[src/rtl/jx2_ex_addsub_pipe.sv]
`default_nettype none
// ============================================================================
// Module   : jx2_ex_addsub_pipe
// Purpose  : Two-stage pipelined 64-bit add/subtract/compare unit for the Jx2
//            execute path.
//            Stage 1 latches the operands, conditions B (B or ~B) and forms
//            the carry-in.
//            Stage 2 runs a carry-select adder built from 16-bit blocks and
//            registers the result, compare flag and carry.
// Ports    : clock    - sole clock, rising edge
//            reset    - synchronous, active-high
//            exHold   - freezes both stages and the carry register
//            opValid  - issue strobe for opCmd/opValA/opValB
//            opCmd    - 000 NOP 001 ADD 010 SUB 011 ADC 100 SBB
//                       101 CMPEQ 110 CMPGT(signed) 111 CMPHI(unsigned)
//            opValA   - operand A (64 bits)
//            opValB   - operand B (64 bits)
//            resValid - result valid (stage 2)
//            resVal   - result; {63'b0, T} for compares
//            resT     - compare flag, 0 for arithmetic ops
//            resCarry - carry/borrow register value
// Config   : JX2_ALU_ADDCARRY_EN - enables ADC/SBB, the carry register and
//            stage-2 to stage-1 carry forwarding. When undefined, 011/100
//            behave as ADD/SUB and resCarry is tied to 0.
// Revision : 1.0 - initial release
// ============================================================================
module jx2_ex_addsub_pipe (
  input  logic        clock,
  input  logic        reset,
  input  logic        exHold,
  input  logic        opValid,
  input  logic [2:0]  opCmd,
  input  logic [63:0] opValA,
  input  logic [63:0] opValB,
  output logic        resValid,
  output logic [63:0] resVal,
  output logic        resT,
  output logic        resCarry
);

  localparam logic [2:0] c_cmd_nop   = 3'b000;
  localparam logic [2:0] c_cmd_add   = 3'b001;
  localparam logic [2:0] c_cmd_sub   = 3'b010;
  localparam logic [2:0] c_cmd_adc   = 3'b011;
  localparam logic [2:0] c_cmd_sbb   = 3'b100;
  localparam logic [2:0] c_cmd_cmpeq = 3'b101;
  localparam logic [2:0] c_cmd_cmpgt = 3'b110;
  localparam logic [2:0] c_cmd_cmphi = 3'b111;

  // Stage 1 registers
  logic        s1_valid_q, s1_valid_d;
  logic [2:0]  s1_cmd_q,   s1_cmd_d;
  logic [63:0] s1_a_q,     s1_a_d;
  logic [63:0] s1_b_q,     s1_b_d;
  logic        s1_cin_q,   s1_cin_d;

  // Stage 2 (output) registers
  logic        res_valid_q, res_valid_d;
  logic [63:0] res_val_q,   res_val_d;
  logic        res_t_q,     res_t_d;

  // Carry register next value; also the forwarded carry for stage 1
  logic        carry_d;

  // --------------------------------------------------------------------------
  // Stage 2 adder: 16-bit blocks with precomputed +0 / +1 sums
  // --------------------------------------------------------------------------
  logic [16:0] w_blk_s0 [4];
  logic [16:0] w_blk_s1 [4];

  for (genvar gi = 0; gi < 4; gi++) begin : g_blk
    assign w_blk_s0[gi] = {1'b0, s1_a_q[gi*16 +: 16]} + {1'b0, s1_b_q[gi*16 +: 16]};
    assign w_blk_s1[gi] = {1'b0, s1_a_q[gi*16 +: 16]} + {1'b0, s1_b_q[gi*16 +: 16]} + 17'd1;
  end

  logic [63:0] w_sum;
  logic        w_c;
  logic        w_z;
  logic        w_n;
  logic        w_v;

  // Block carry ripples only through the select muxes
  always_comb begin
    logic w_blk_c;
    w_sum   = '0;
    w_blk_c = s1_cin_q;
    for (int i = 0; i < 4; i++) begin
      w_sum[i*16 +: 16] = w_blk_c ? w_blk_s1[i][15:0] : w_blk_s0[i][15:0];
      w_blk_c           = w_blk_c ? w_blk_s1[i][16]   : w_blk_s0[i][16];
    end
    w_c = w_blk_c;
  end

  assign w_z = (w_sum == 64'd0);
  assign w_n = w_sum[63];
  assign w_v = (s1_a_q[63] == s1_b_q[63]) && (w_n != s1_a_q[63]);

  // --------------------------------------------------------------------------
  // Carry register
  // --------------------------------------------------------------------------
`ifdef JX2_ALU_ADDCARRY_EN
  logic carry_q;

  // ADC stores the carry, SBB stores the borrow (inverted carry).
  always_comb begin
    carry_d = carry_q;
    if (!exHold && s1_valid_q) begin
      if (s1_cmd_q == c_cmd_adc) begin
        carry_d = w_c;
      end else if (s1_cmd_q == c_cmd_sbb) begin
        carry_d = !w_c;
      end
    end
  end

  always_ff @(posedge clock) begin
    if (reset) begin
      carry_q <= 1'b0;
    end else begin
      carry_q <= carry_d;
    end
  end

  assign resCarry = carry_q;
`else
  assign carry_d  = 1'b0;
  assign resCarry = 1'b0;
`endif

  // --------------------------------------------------------------------------
  // Stage 1: operand conditioning
  // --------------------------------------------------------------------------
  always_comb begin
    s1_valid_d = s1_valid_q;
    s1_cmd_d   = s1_cmd_q;
    s1_a_d     = s1_a_q;
    s1_b_d     = s1_b_q;
    s1_cin_d   = s1_cin_q;
    if (!exHold) begin
      s1_valid_d = opValid && (opCmd != c_cmd_nop);
      s1_cmd_d   = opCmd;
      s1_a_d     = opValA;
      s1_b_d     = opValB;
      s1_cin_d   = 1'b0;
      case (opCmd)
        c_cmd_sub, c_cmd_cmpeq, c_cmd_cmpgt, c_cmd_cmphi: begin
          s1_b_d   = ~opValB;
          s1_cin_d = 1'b1;
        end
        // carry_d is the post-edge carry value, so a back-to-back ADC/SBB
        // sees the carry produced by the op currently in stage 2.
        c_cmd_adc: begin
          s1_cin_d = carry_d;
        end
        c_cmd_sbb: begin
          s1_b_d   = ~opValB;
`ifdef JX2_ALU_ADDCARRY_EN
          s1_cin_d = !carry_d;
`else
          s1_cin_d = 1'b1;
`endif
        end
        default: begin
          s1_cin_d = 1'b0;
        end
      endcase
    end
  end

  // --------------------------------------------------------------------------
  // Stage 2: result selection
  // --------------------------------------------------------------------------
  always_comb begin
    res_valid_d = res_valid_q;
    res_val_d   = res_val_q;
    res_t_d     = res_t_q;
    if (!exHold) begin
      res_valid_d = s1_valid_q;
      if (s1_valid_q) begin
        case (s1_cmd_q)
          c_cmd_cmpeq: res_t_d = w_z;
          c_cmd_cmpgt: res_t_d = !w_z && (w_n == w_v);
          c_cmd_cmphi: res_t_d = w_c && !w_z;
          default:     res_t_d = 1'b0;
        endcase
        case (s1_cmd_q)
          c_cmd_cmpeq, c_cmd_cmpgt, c_cmd_cmphi: res_val_d = {63'd0, res_t_d};
          default:                               res_val_d = w_sum;
        endcase
      end
    end
  end

  always_ff @(posedge clock) begin
    if (reset) begin
      s1_valid_q  <= 1'b0;
      s1_cmd_q    <= c_cmd_nop;
      s1_a_q      <= '0;
      s1_b_q      <= '0;
      s1_cin_q    <= 1'b0;
      res_valid_q <= 1'b0;
      res_val_q   <= '0;
      res_t_q     <= 1'b0;
    end else begin
      s1_valid_q  <= s1_valid_d;
      s1_cmd_q    <= s1_cmd_d;
      s1_a_q      <= s1_a_d;
      s1_b_q      <= s1_b_d;
      s1_cin_q    <= s1_cin_d;
      res_valid_q <= res_valid_d;
      res_val_q   <= res_val_d;
      res_t_q     <= res_t_d;
    end
  end

  assign resValid = res_valid_q;
  assign resVal   = res_val_q;
  assign resT     = res_t_q;

endmodule
`default_nettype wire

[config.mk]
export PLATFORM = asap7
export DESIGN_NAME = jx2_ex_addsub_pipe
export DESIGN_NICKNAME = d
export VERILOG_FILES = /design/src/rtl/jx2_ex_addsub_pipe.sv
export SDC_FILE = /design/constraint.sdc
export NUM_CORES = 1
export LEC_CHECK = 0
export ABC_AREA = 1
export BUFFER_PORTS_ARGS = -buffer_cell BUFx4_ASAP7_75t_R
export CAP_MARGIN = 20
export CORE_ASPECT_RATIO = 1.75
export CORE_MARGIN = 3
export CORE_UTILIZATION = 25
export CORNER = TC
export DETAILED_ROUTE_END_ITERATION = 16
export GPL_TIMING_DRIVEN = 0
export PLACE_DENSITY = 0.52
export SLEW_MARGIN = 10
export SYNTH_ARGS = -nofsm -noshare
export SYNTH_HDL_FRONTEND = slang
export SYNTH_SLANG_ARGS = --single-unit
export TNS_END_PERCENT = 20
[constraint.sdc]
# times in ps, capacitances in fF
create_clock -name clock -period 2210 [get_ports clock]
set_input_delay 110.5 -clock clock [delete_from_list [all_inputs] [get_ports clock]]
set_output_delay 110.5 -clock clock [all_outputs]
set_load 1 [all_outputs]
==> results of run 1 <==
[final cells by class]
class	count	share of cell area
repair buffers	199	0.0772
tie cells	1	0.000166
flip-flops and latches	199	0.221
well taps	292	0.0324
plain buffers	83	0.0248
multi-input cells	1364	0.574
clock buffers	25	0.0291
inverters	230	0.0383
clock inverters	5	0.00327
[worst paths after layout]
path,to,slack (ps),cells after the start,from
worst min register to register,resVal[55]$_SDFFE_PP0P_,67,2,resVal[55]$_SDFFE_PP0P_
worst max-delay path,resVal[0]$_SDFFE_PP0P_,1296,35,s1_a_q[0]$_SDFFE_PP0N_
worst max register to register,resVal[0]$_SDFFE_PP0P_,1296,35,s1_a_q[0]$_SDFFE_PP0N_
worst min-delay path,s1_cin_q$_SDFFE_PP0N_,59,3,reset
[through the flow]
step | area (um^2) | hold slack [ps]
floorplan | 226 | 64.6
global placement | 255 | 66.6
detailed placement | 255 | 66.9
CTS | 263 | 54.1
global route | 263 | 53.7
finish | 263 | 58.6
[power by group through the flow]
stage | Sequential (mW) | Clock, mW | Combinational (mW)
floorplan | 0.125 | 0 | 0.104
detailed placement | 0.126 | 0 | 0.128
CTS | 0.123 | 0.122 | 0.128
global placement | 0.126 | 0 | 0.127
global route | 0.124 | 0.125 | 0.133
finish | 0.123 | 0.121 | 0.127
[placed cells by master, fill, tap and decap left out, types with 77 or more instances in the layout]
master    count
AND2x2      140
AOI21x1      85
BUFx4       199
DFFHQNx1    199
INVx1       229
NAND2x1     282
NOR2x1      178
OA211x2     112
OAI21x1      77
XOR2x2      198
[cells by family (layout without fill, tap and decap cells)]
logic type | Yosys count | after routing | share of synthesized area
and+or+nand+nor | 692 | 692 | 0.286
AOI/OAI and AO/OA | 431 | 431 | 0.211
buffers and inverters | 313 | 542 | 0.0735
xor gates and xnor gates | 228 | 228 | 0.162
DFF | 199 | 199 | 0.257
adders and majority gates | 13 | 13 | 0.00949
other | 1 | 1 | 0.000194
[sequential cells by signal, indices dropped and copies added, names as in the netlist]
register	cells
s1_valid_q	1
s1_b_q	64
resT	1
resValid	1
s1_a_q	64
s1_cin_q	1
resVal	64
s1_cmd_q	3
[per-layer routing]
metal | vias to the layer above | track usage | routed length (um) | part of all wire
M1 | 6421 | - | - | -
M2 | 8574 | 0.117 | 2440 | 0.37
M3 | 567 | 0.128 | 3290 | 0.50
M4 | 115 | 0.0265 | 598 | 0.092
M5 | 2 | 0.0161 | 198 | 0.030
M6 | 0 | 0 | 0 | 0
M7 | - | 0 | 0 | 0
[critical path: cells and delay by family (launching register included)]
family                     cells  cell delay, ps
DFF                            1              67
buffers and inverters          4             120
and+or+nand+nor               24             473
adders and majority gates      2             138
AOI/OAI and AO/OA              5              96
==> summary.md, run 1 <==
| Metric | Value |
|---|---|
| Status | finished, final reports clean |
| Area delta synth->final | 16.5% |
| Wire per inst | 2.72 um |
| Setup WS pre-CTS | between 1000 and 1500 ps |
| CTS hold repair buffers | 0 |
| DIE WIDTH | between 20 and 30 um |
| Relative slew slack | 0.565 |
| # setup viols final | 0 |
| Antenna-violating nets left | 0 |
| Critical Path RT | 2285 ps |
| Worst Path Arrival | between 900 and 1000 ps |
| Post-Syn Nets | 2018 |
| Initial Utilization | 0.253 |
| Vias in the first global route | 14882 |
| Nets@finish | about 2200 |
| Die H | ~46 um |
| CTS Root Cell | BUFx8 |
| Core ar. | 894 um^2 |
| Overall power | 0.370 mW |
| Yosys warnings | 1 |
| Core Rows | between 100 and 150 |
| Cell taking the most area after synthesis | DFFHQNx1 |
| Final setup margin | between 1000 and 1500 ps |
| Min Tclk post-route | 914 ps |
| Filler cells | ~4200 |
| Total CTS buffers | 17 |
| Share of the yosys chip area belonging to registers | 0.257 |
| Internal cell power | approximately 0.25 mW |
| Slew Viols, Final | 0 |
| Share of cells above drive strength 1 | 0.411 |
| Global route overflow | 0 |
| Fin util | 0.294 |
| CP Max Fanout | 10 |
| Fin Setup TNS | 0 ps |
| DR pass1 iterations | 4 |
| FFs w/ async S/R, synth | 0 |
| Multi-input logic area | between 150 and 200 um^2 |
| Switch share | 0.320 |
| Mapped Area | 226 um^2 |
| Clock buffer depth | 2 |
| Register area | roughly 58 um^2 |
| Most common library cells after synthesis | NAND2x1 (282), INVx1 (229), DFFHQNx1 (199) |
| Clock Power Share | 0.326 |
| Crit path largest cell delay | around 110 ps |
| Top cell type's share of synthesized area | 0.257 |
| Synth Instances | 1877 |
| Average size of a mapped cell | 0.120 um^2 |
| Worst setup path class | register to register |
| Final Skew | approximately 13 ps |
| CTS clk-pin slew, worst paths | 16 ps |
| Routed wire length | approximately 6.5 mm |
| Final non-filler cell total | between 2000 and 2500 |
| Clock latency on the worst-skew pair | slightly below 90 ps |
| Post-CTS resize count | 0 |
| Share of power burned in registers | 0.332 |
| Maximum clock rate | between 1 and 1.5 GHz |
| Slowest CP cell | FAx1 |
| Final-report hold violation count | 0 |
| Largest net degree at the start of global routing | 17 |
| Pwr dens | between 1000 and 1500 nW/um^2 |
| Unique masters post-synth | 36 |
| Final Wtd Congestion | 0.577 |
| H-tree levels | 4 |
| Remaining DRCs | 0 |
| Routed vias/inst | about 6.5 |
| Most used cell, CP | NOR2x1 |
| Peak supply drop | 766 uV |
| Startpoint types | register |
| Cell with the most instances after synthesis | NAND2x1 |
| Part of the power in combinational logic | 0.342 |
| Max cap viols | 0 |
| GRT Total Usage | 0.0595 |
| Dpl cells | approximately 2400 |
| Leakage | approximately 230 nW |
| Sink Count | between 150 and 200 |
| Ports | 202 |
| Switching Power | roughly 0.12 mW |
| Post-CTS setup repair buffer count | 0 |
| Ranking of synthesized cells by area | DFFHQNx1 (26%), XOR2x2 (14%), NAND2x1 (11%), NOR2x1 (6.9%), OA211x2 (5.8%) |
| Setup repair after global routing missed its margin | no |
| N_diodes | 0 |
| Vias post-DR | ~16000 |
| Global-route wire length before repair | 9.34 mm |
| Top_reg_cell synth | DFFHQNx1 |
| Fin crit share | 0.413 |
| Measured slew at the worst slew-check pin | between 100 and 150 ps |
| DIE AREA | between 1000 and 1500 um^2 |
| Setup crit end kind | register |
| Iter 0 DRT Violations | around 190 |
| Final HPWL DP | 5.77 mm |
| Hold Path Class | input pin to register |
| Seq cells post-synth | 199 |
| CTS tree | built |
| Port Buffers | just under 200 |
No activity file was read; power rests on OpenSTA's default activity.
==> run 2, diff against run 1 <==
--- a/config.mk
+++ b/config.mk
@@ -14,7 +14,7 @@
 export CORNER = TC
 export DETAILED_ROUTE_END_ITERATION = 16
 export GPL_TIMING_DRIVEN = 0
-export PLACE_DENSITY = 0.52
+export PLACE_DENSITY = 0.53
 export SLEW_MARGIN = 10
 export SYNTH_ARGS = -nofsm -noshare
 export SYNTH_HDL_FRONTEND = slang
==> constraint.sdc (replaced) <==
# times in ps, capacitances in fF
create_clock -name clock -period 796 [get_ports clock]
set_input_delay 39.8 -clock clock [delete_from_list [all_inputs] [get_ports clock]]
set_output_delay 39.8 -clock clock [all_outputs]
set_load 1 [all_outputs]
==> run 2 against run 1 <==
- non-clock buffer count increased by 90
- register-to-register slack got worse by 1300 ps
- clock skew grew 0.97 ps
- worst setup slack worse by 1300 ps
- largest cell class unchanged
==> summary.md, run 2 (synthesis results as in run 1) <==
| Metric | Value |
|---|---|
| Status | finished, final reports clean |
| M4 WL | 582 um (-2.7%) |
| Relative slew slack | 0.715 (+0.150) |
| Slew Viols, Final | 0 (unchanged) |
| Reg2Reg Depth | 35 (unchanged) |
| # setup viols final | 0 (unchanged) |
| Share of cells above drive strength 1 | 0.437 (+0.0258) |
| Startpoint types | register |
| Iter 0 DRT Violations | 232 (+25%) |
| Commonest non-fill, non-tap cell in the layout | NAND2x1 |
| Clock buffer depth | 2 (unchanged) |
| Global-route wire length before repair | 9.41 mm (+0.75%) |
| Area delta synth->final | 19.4% |
| Pwr dens | 3800 nW/um^2 (+170%) |
| Crit path largest cell delay | 60 ps (-47 ps) |
| Commonest cells after routing, fill and taps aside | NAND2x1 (281), INVx1 (228), BUFx4 (199), DFFHQNx1 (199), XOR2x2 (198) |
| Min Tclk post-route | 756 ps (-158 ps) |
| Min-Delay Endpoint | s1_a_q[56]$_SDFFE_PP0N_ |
| Ports | 202 (unchanged) |
| CTS tree | built |
| DIE AREA | 1310 um^2 (unchanged) |
| Sink Count | 199 (unchanged) |
| Die H | 45.8 um (unchanged) |
| CTS Root Cell | BUFx8 |
| Measured slew at the worst slew-check pin | 91.2 ps (-47.9 ps) |
| Core ar. | 894 um^2 (unchanged) |
| Maximum clock rate | 1.32 GHz (+21%) |
| Filler cells | 4220 (+0.84%) |
| Worst setup path class | register to register |
| Final Wtd Congestion | 0.589 (+2.2%) |
| DIE WIDTH | 28.7 um (unchanged) |
| Multi-input logic area | 151 um^2 (about the same) |
| Final Skew | 13.5 ps (+0.970 ps) |
| RR Endpoint | resVal[0]$_SDFFE_PP0P_ |
| R2R setup slack | 40 ps (-1256 ps) |
| Overall power | 1.02 mW (+180%) |
| Core Rows | 146 (unchanged) |
| CP Max Fanout | 8 (-2) |
| Antenna-violating nets left | 0 (unchanged) |
| Worst Path Arrival | 828 ps (-161 ps) |
| Clock latency on the worst-skew pair | 89 ps (about the same) |
| Most used cell, CP | NOR2x1 |
| Leakage | 238 nW (+3.3%) |
| Hold-critical path depth | 3 (unchanged) |
| Largest net degree at the start of global routing | 17 (unchanged) |
| M4 Track Usage GR | 0.0258 (-0.000699) |
| Register area | 58.0 um^2 (unchanged) |
| Hold slack | 7.42 ps (-51.2 ps) |
| GRT Total Usage | 0.0595 (about the same) |
| Nets@finish | 2326 (+4.0%) |
| Max cap viols | 0 (unchanged) |
| Wire per inst | 2.63 um (-3.4%) |
| Fin crit share | 0.950 (+0.536) |
| Port Buffers | 199 (unchanged) |
| M3 usage | 0.128 (+0.000353) |
| H-tree levels | 4 (unchanged) |
| GR Layer Usage M2 | 0.116 (-0.000914) |
| RR Startpoint | s1_a_q[0]$_SDFFE_PP0N_ |
| Setup repair after global routing missed its margin | no |
| Setup crit end kind | register |
| Vias post-DR | 16075 (+2.5%) |
| CTS clk-pin slew, worst paths | 16 ps (about the same) |
| Worst Hold Launch | opValA[56] |
| DR pass1 iterations | 4 (unchanged) |
| Peak supply drop | 2350 uV (+210%) |
| Total CTS buffers | 17 (unchanged) |
| Hold Path Class | input pin to register |
| Vias in the first global route | 15425 (+3.6%) |
| Critical Path RT | 868 ps (-1417 ps) |
| Initial Utilization | 0.253 (unchanged) |
| Routed length on M2 | 2.42 mm (-0.57%) |
| Routed vias/inst | 6.46 (-1.2%) |
| Final-report hold violation count | 0 (unchanged) |
| Global route overflow | 0 (unchanged) |
| Routed wire length | 6.54 mm (+0.31%) |
| Slowest CP cell | DFFHQNx1 |
| Remaining DRCs | 0 (unchanged) |
| Final HPWL DP | 5.77 mm (-0.11%) |
| Fin Setup TNS | 0 ps (unchanged) |
| N_diodes | 0 (unchanged) |
| GRT busiest layer | M3 |
| M3 routed WL | 3.31 mm (+0.82%) |
[run 2: cell count changes in the layout (fill, tap and decap cells not counted), moves of 2 or more]
| cell | change |
|---|---|
| BUFx10 | +2 |
| BUFx2 | +73 |
| BUFx24 | -2 |
| BUFx3 | +18 |
| INVx3 | -2 |
| INVx5 | +2 |
[run 2: metal layers]
layer	vias up	share of wire
M6	0	0
M3	588	0.51
M7	-	0
M1	6602	-
M2	8764	0.37
M4	119	0.089
M5	2	0.034
[run 2: repair_timing]
item / CTS / global route
endpoints found under the hold margin: 69 / 2
resized for setup: 1 / 4
hold buffers: 70 / 2
setup endpoints to repair: 2 / 2
setup buffers: 7 / 11
pin swaps: 2 / 3
[run 2: cell type report]
| type | count | share of cell area |
|---|---|---|
| Tie cell | 1 | 0.000162 |
| Multi-Input combinational cell | 1364 | 0.561 |
| Timing Repair Buffer | 289 | 0.101 |
| Tap cell | 292 | 0.0316 |
| Clock inverter | 5 | 0.00265 |
| Clock buffer | 26 | 0.0269 |
| Sequential cell | 199 | 0.215 |
| Buffer | 83 | 0.0243 |
| Inverter | 230 | 0.0374 |
[run 2: worst max path at each step]
stage	slack, ps	from	to	depth (start not counted)
floorplan	35	s1_b_q[0]$_SDFFE_PP0N_	resT$_SDFFE_PP0P_	33
global placement	-107	s1_a_q[0]$_SDFFE_PP0N_	resT$_SDFFE_PP0P_	35
detailed placement	-112	s1_a_q[0]$_SDFFE_PP0N_	resVal[0]$_SDFFE_PP0P_	35
CTS	7	s1_a_q[0]$_SDFFE_PP0N_	resVal[0]$_SDFFE_PP0P_	36
global route	6	s1_a_q[0]$_SDFFE_PP0N_	resVal[0]$_SDFFE_PP0P_	35
finish	40	s1_a_q[0]$_SDFFE_PP0N_	resVal[0]$_SDFFE_PP0P_	35
[run 2: where the power goes]
group	internal [mW]	leakage, nW	switching (mW)	total (mW)
clock	0.197	12.0	0.125	0.322
sequential	0.320	44.8	0.0216	0.342
combinational	0.176	181	0.184	0.360
[run 2: through the flow]
step / util / std cells / cell area, um^2 / setup WS [ps]
after floorplan: - / 1877 / 226 / 35.4
after global placement: 0.285 / 2368 / 255 / -107
after detailed placement: 0.285 / 2368 / 255 / -112
after CTS: 0.300 / 2476 / 268 / 6.77
after global routing: 0.302 / 2489 / 270 / 6.40
final: 0.302 / 2489 / 270 / 40.1
[run 2: worst max-delay path, delay by kind of cell (launching register included)]
family          cells  cell delay (ps)
flops               1               60
compound gates      5               70
fa+ha+maj           2               69
simple gates       22              383
buf+inv             5              109
xor+xnor            1               46
==> run 3, diff against run 2 <==
--- a/config.mk
+++ b/config.mk
@@ -14,7 +14,9 @@
 export CORNER = TC
 export DETAILED_ROUTE_END_ITERATION = 16
 export GPL_TIMING_DRIVEN = 0
+export MAX_ROUTING_LAYER = M5
 export PLACE_DENSITY = 0.53
+export SKIP_LAST_GASP = 1
 export SLEW_MARGIN = 10
 export SYNTH_ARGS = -nofsm -noshare
 export SYNTH_HDL_FRONTEND = slang
==> run 3 against run 2 <==
- count of clock-buffer cells in the layout stayed put
- critical endpoint unchanged
- global-route usage is 1.8 points higher
- non-clock buffer count is 2 lower
- sequential cell count stayed put
==> summary.md, run 3 (synthesis results as in run 1) <==
| Metric | Value |
|---|---|
| Clock buffer depth | 2 (unchanged) |
| Die H | 45.8 um (unchanged) |
| Status | finished, final reports clean |
| Core ar. | 894 um^2 (unchanged) |
| Hold Path Class | input pin to register |
| Global-route wire length before repair | 9.42 mm (+0.14%) |
| Global route overflow | 0 (unchanged) |
| CTS tree | built |
| Commonest cells after routing, fill and taps aside | NAND2x1 (281), INVx1 (228), BUFx4 (199), DFFHQNx1 (199), XOR2x2 (198) |
| CP Max Fanout | 8 (unchanged) |
| Largest net degree at the start of global routing | 17 (unchanged) |
| N_diodes | 0 (unchanged) |
| M4 WL | 459 um (-21%) |
| Switching Power | 0.331 mW (+0.18%) |
| Worst Setup SP | s1_a_q[0]$_SDFFE_PP0N_ |
| Share of cells above drive strength 1 | 0.436 (-0.000513) |
| Min Tclk post-route | 753 ps (-2.57 ps) |
| Internal cell power | 0.693 mW (about the same) |
| Worst Hold Launch | opValA[55] |
| Final non-filler cell total | 2487 (-0.080%) |
| CTS clk-pin slew, worst paths | 16 ps (about the same) |
| Final Skew | 15.8 ps (+2.29 ps) |
| M3 routed WL | 3.32 mm (+0.33%) |
| Share of power burned in registers | 0.334 (about the same) |
| Total CTS buffers | 17 (unchanged) |
| RR Startpoint | s1_a_q[0]$_SDFFE_PP0N_ |
| Cell Area, Placed | 255 um^2 (unchanged) |
| Setup repair after global routing missed its margin | no |
| Dpl cells | 2368 (unchanged) |
| Antenna-violating nets left | 0 (unchanged) |
| GRT Total Usage | 0.0774 (+0.0179) |
| Switch share | 0.323 (+0.000368) |
| Pwr dens | 3800 nW/um^2 (+0.12%) |
| Crit path largest cell delay | 60 ps (about the same) |
| DIE AREA | 1310 um^2 (unchanged) |
| Slew Viols, Final | 0 (unchanged) |
| Leakage | 238 nW (about the same) |
| Relative slew slack | 0.723 (+0.00762) |
| Clock Power Share | 0.315 (about the same) |
| Slowest CP cell | DFFHQNx1 |
| Wire per inst | 2.62 um (-0.12%) |
| Fin util | 0.301 (about the same) |
| Finished Cell Area | 269 um^2 (about the same) |
| DR pass1 iterations | 4 (unchanged) |
| DIE WIDTH | 28.7 um (unchanged) |
| Routed vias/inst | 6.40 (-0.87%) |
| Vias in the first global route | 15291 (-0.87%) |
| Part of the power in combinational logic | 0.351 (about the same) |
| Top Metal Used | M5 |
| Vias post-DR | 15923 (-0.95%) |
| Worst setup path class | register to register |
| Startpoint types | register |
| Port Buffers | 199 (unchanged) |
| Overall power | 1.02 mW (about the same) |
| Core Rows | 146 (unchanged) |
| CTS Root Cell | BUFx8 |
| Nets@finish | 2324 (-0.086%) |
| Final HPWL DP | 5.77 mm (unchanged) |
| Iter 0 DRT Violations | 200 (-14%) |
| Setup crit end kind | register |
| Clock latency on the worst-skew pair | 91 ps (+2 ps) |
| Ports | 202 (unchanged) |
| Maximum clock rate | 1.33 GHz (+0.34%) |
| Fin crit share | 0.946 (-0.00323) |
| Most used cell, CP | NOR2x1 |
| Commonest non-fill, non-tap cell in the layout | NAND2x1 |
| Worst Path Arrival | 825 ps (-2 ps) |
| H-tree levels | 4 (unchanged) |
| Sink Count | 199 (unchanged) |
| Initial Utilization | 0.253 (unchanged) |
| Measured slew at the worst slew-check pin | 88.7 ps (-2.44 ps) |
| Final Wtd Congestion | 0.648 (+10%) |
| Routed length on M2 | 2.55 mm (+5.0%) |
| Routed wire length | 6.53 mm (-0.20%) |
| Remaining DRCs | 0 (unchanged) |
| Area delta synth->final | 19.3% (about the same) |
| Final-report hold violation count | 0 (unchanged) |
| Critical Path RT | 868 ps (about the same) |
| Fin Setup TNS | 0 ps (unchanged) |
| Max cap viols | 0 (unchanged) |
| # setup viols final | 0 (unchanged) |
| Peak supply drop | 2360 uV (+0.23%) |
## run 3: cell count changes in the layout (fill, tap and decap cells not counted)
| cell | change |
|---|---|
| BUFx2 | -2 |
## run 3: routing by layer
metal | track usage | vias up
M1 | - | 6599
M2 | 0.122 | 8677
M3 | 0.129 | 521
M4 | 0.0197 | 126
M5 | 0.0157 | 0
M6 | - | 0
M7 | - | -
## run 3: power groups by stage
stage               clock network [mW]  registers, mW  logic (mW)
finish                           0.323          0.342       0.360
global route                     0.335          0.343       0.379
CTS                              0.326          0.342       0.363
detailed placement                   0          0.351       0.354
global placement                     0          0.351       0.352
floorplan                            0          0.348       0.289
## run 3: final timing paths
| path | endpoint | slack (ps) | depth (start not counted) |
|---|---|---|---|
| worst max-delay path | resVal[0]$_SDFFE_PP0P_ | 43 | 35 |
| worst min-delay path | s1_a_q[55]$_SDFFE_PP0N_ | 5 | 3 |
| worst max register to register | resVal[0]$_SDFFE_PP0P_ | 43 | 35 |
| worst min register to register | resValid$_SDFFE_PP0N_ | 67 | 3 |
## run 3: area by class of cell
type                    count  area, um^2
flip-flops and latches    199        58.0
repair buffers            287        27.0
clock buffers              26        7.26
multi-input cells        1364         151
clock inverters             5       0.714
inverters                 230        10.1
tie cells                   1      0.0437
well taps                 292        8.51
fillers                  4224         625
plain buffers              83        6.56
## run 3: worst max-delay path: cells and delay by family (launching register included)
kind	cells	cell delay, ps
simple gates	22	382
flops	1	60
compound gates	5	70
xor+xnor	1	46
buf+inv	5	109
fa+ha+maj	2	69
## run 3: stage by stage
stage                     setup slack [ps]  hold slack (ps)
after floorplan                       35.4             50.2
after global placement                -108             66.8
after detailed placement              -112             67.2
after CTS                            -1.51            0.678
after global routing                  6.26            0.250
final                                 42.6             4.61
## run 3: timing repair
| item | CTS | global route |
|---|---|---|
| endpoints found under the hold margin | 69 | 0 |
| hold buffers | 70 | 0 |
| gates resized for setup | 0 | 5 |
| setup buffers | 7 | 11 |
| pin swaps | 2 | 3 |
| endpoints found under the setup margin | 2 | 2 |
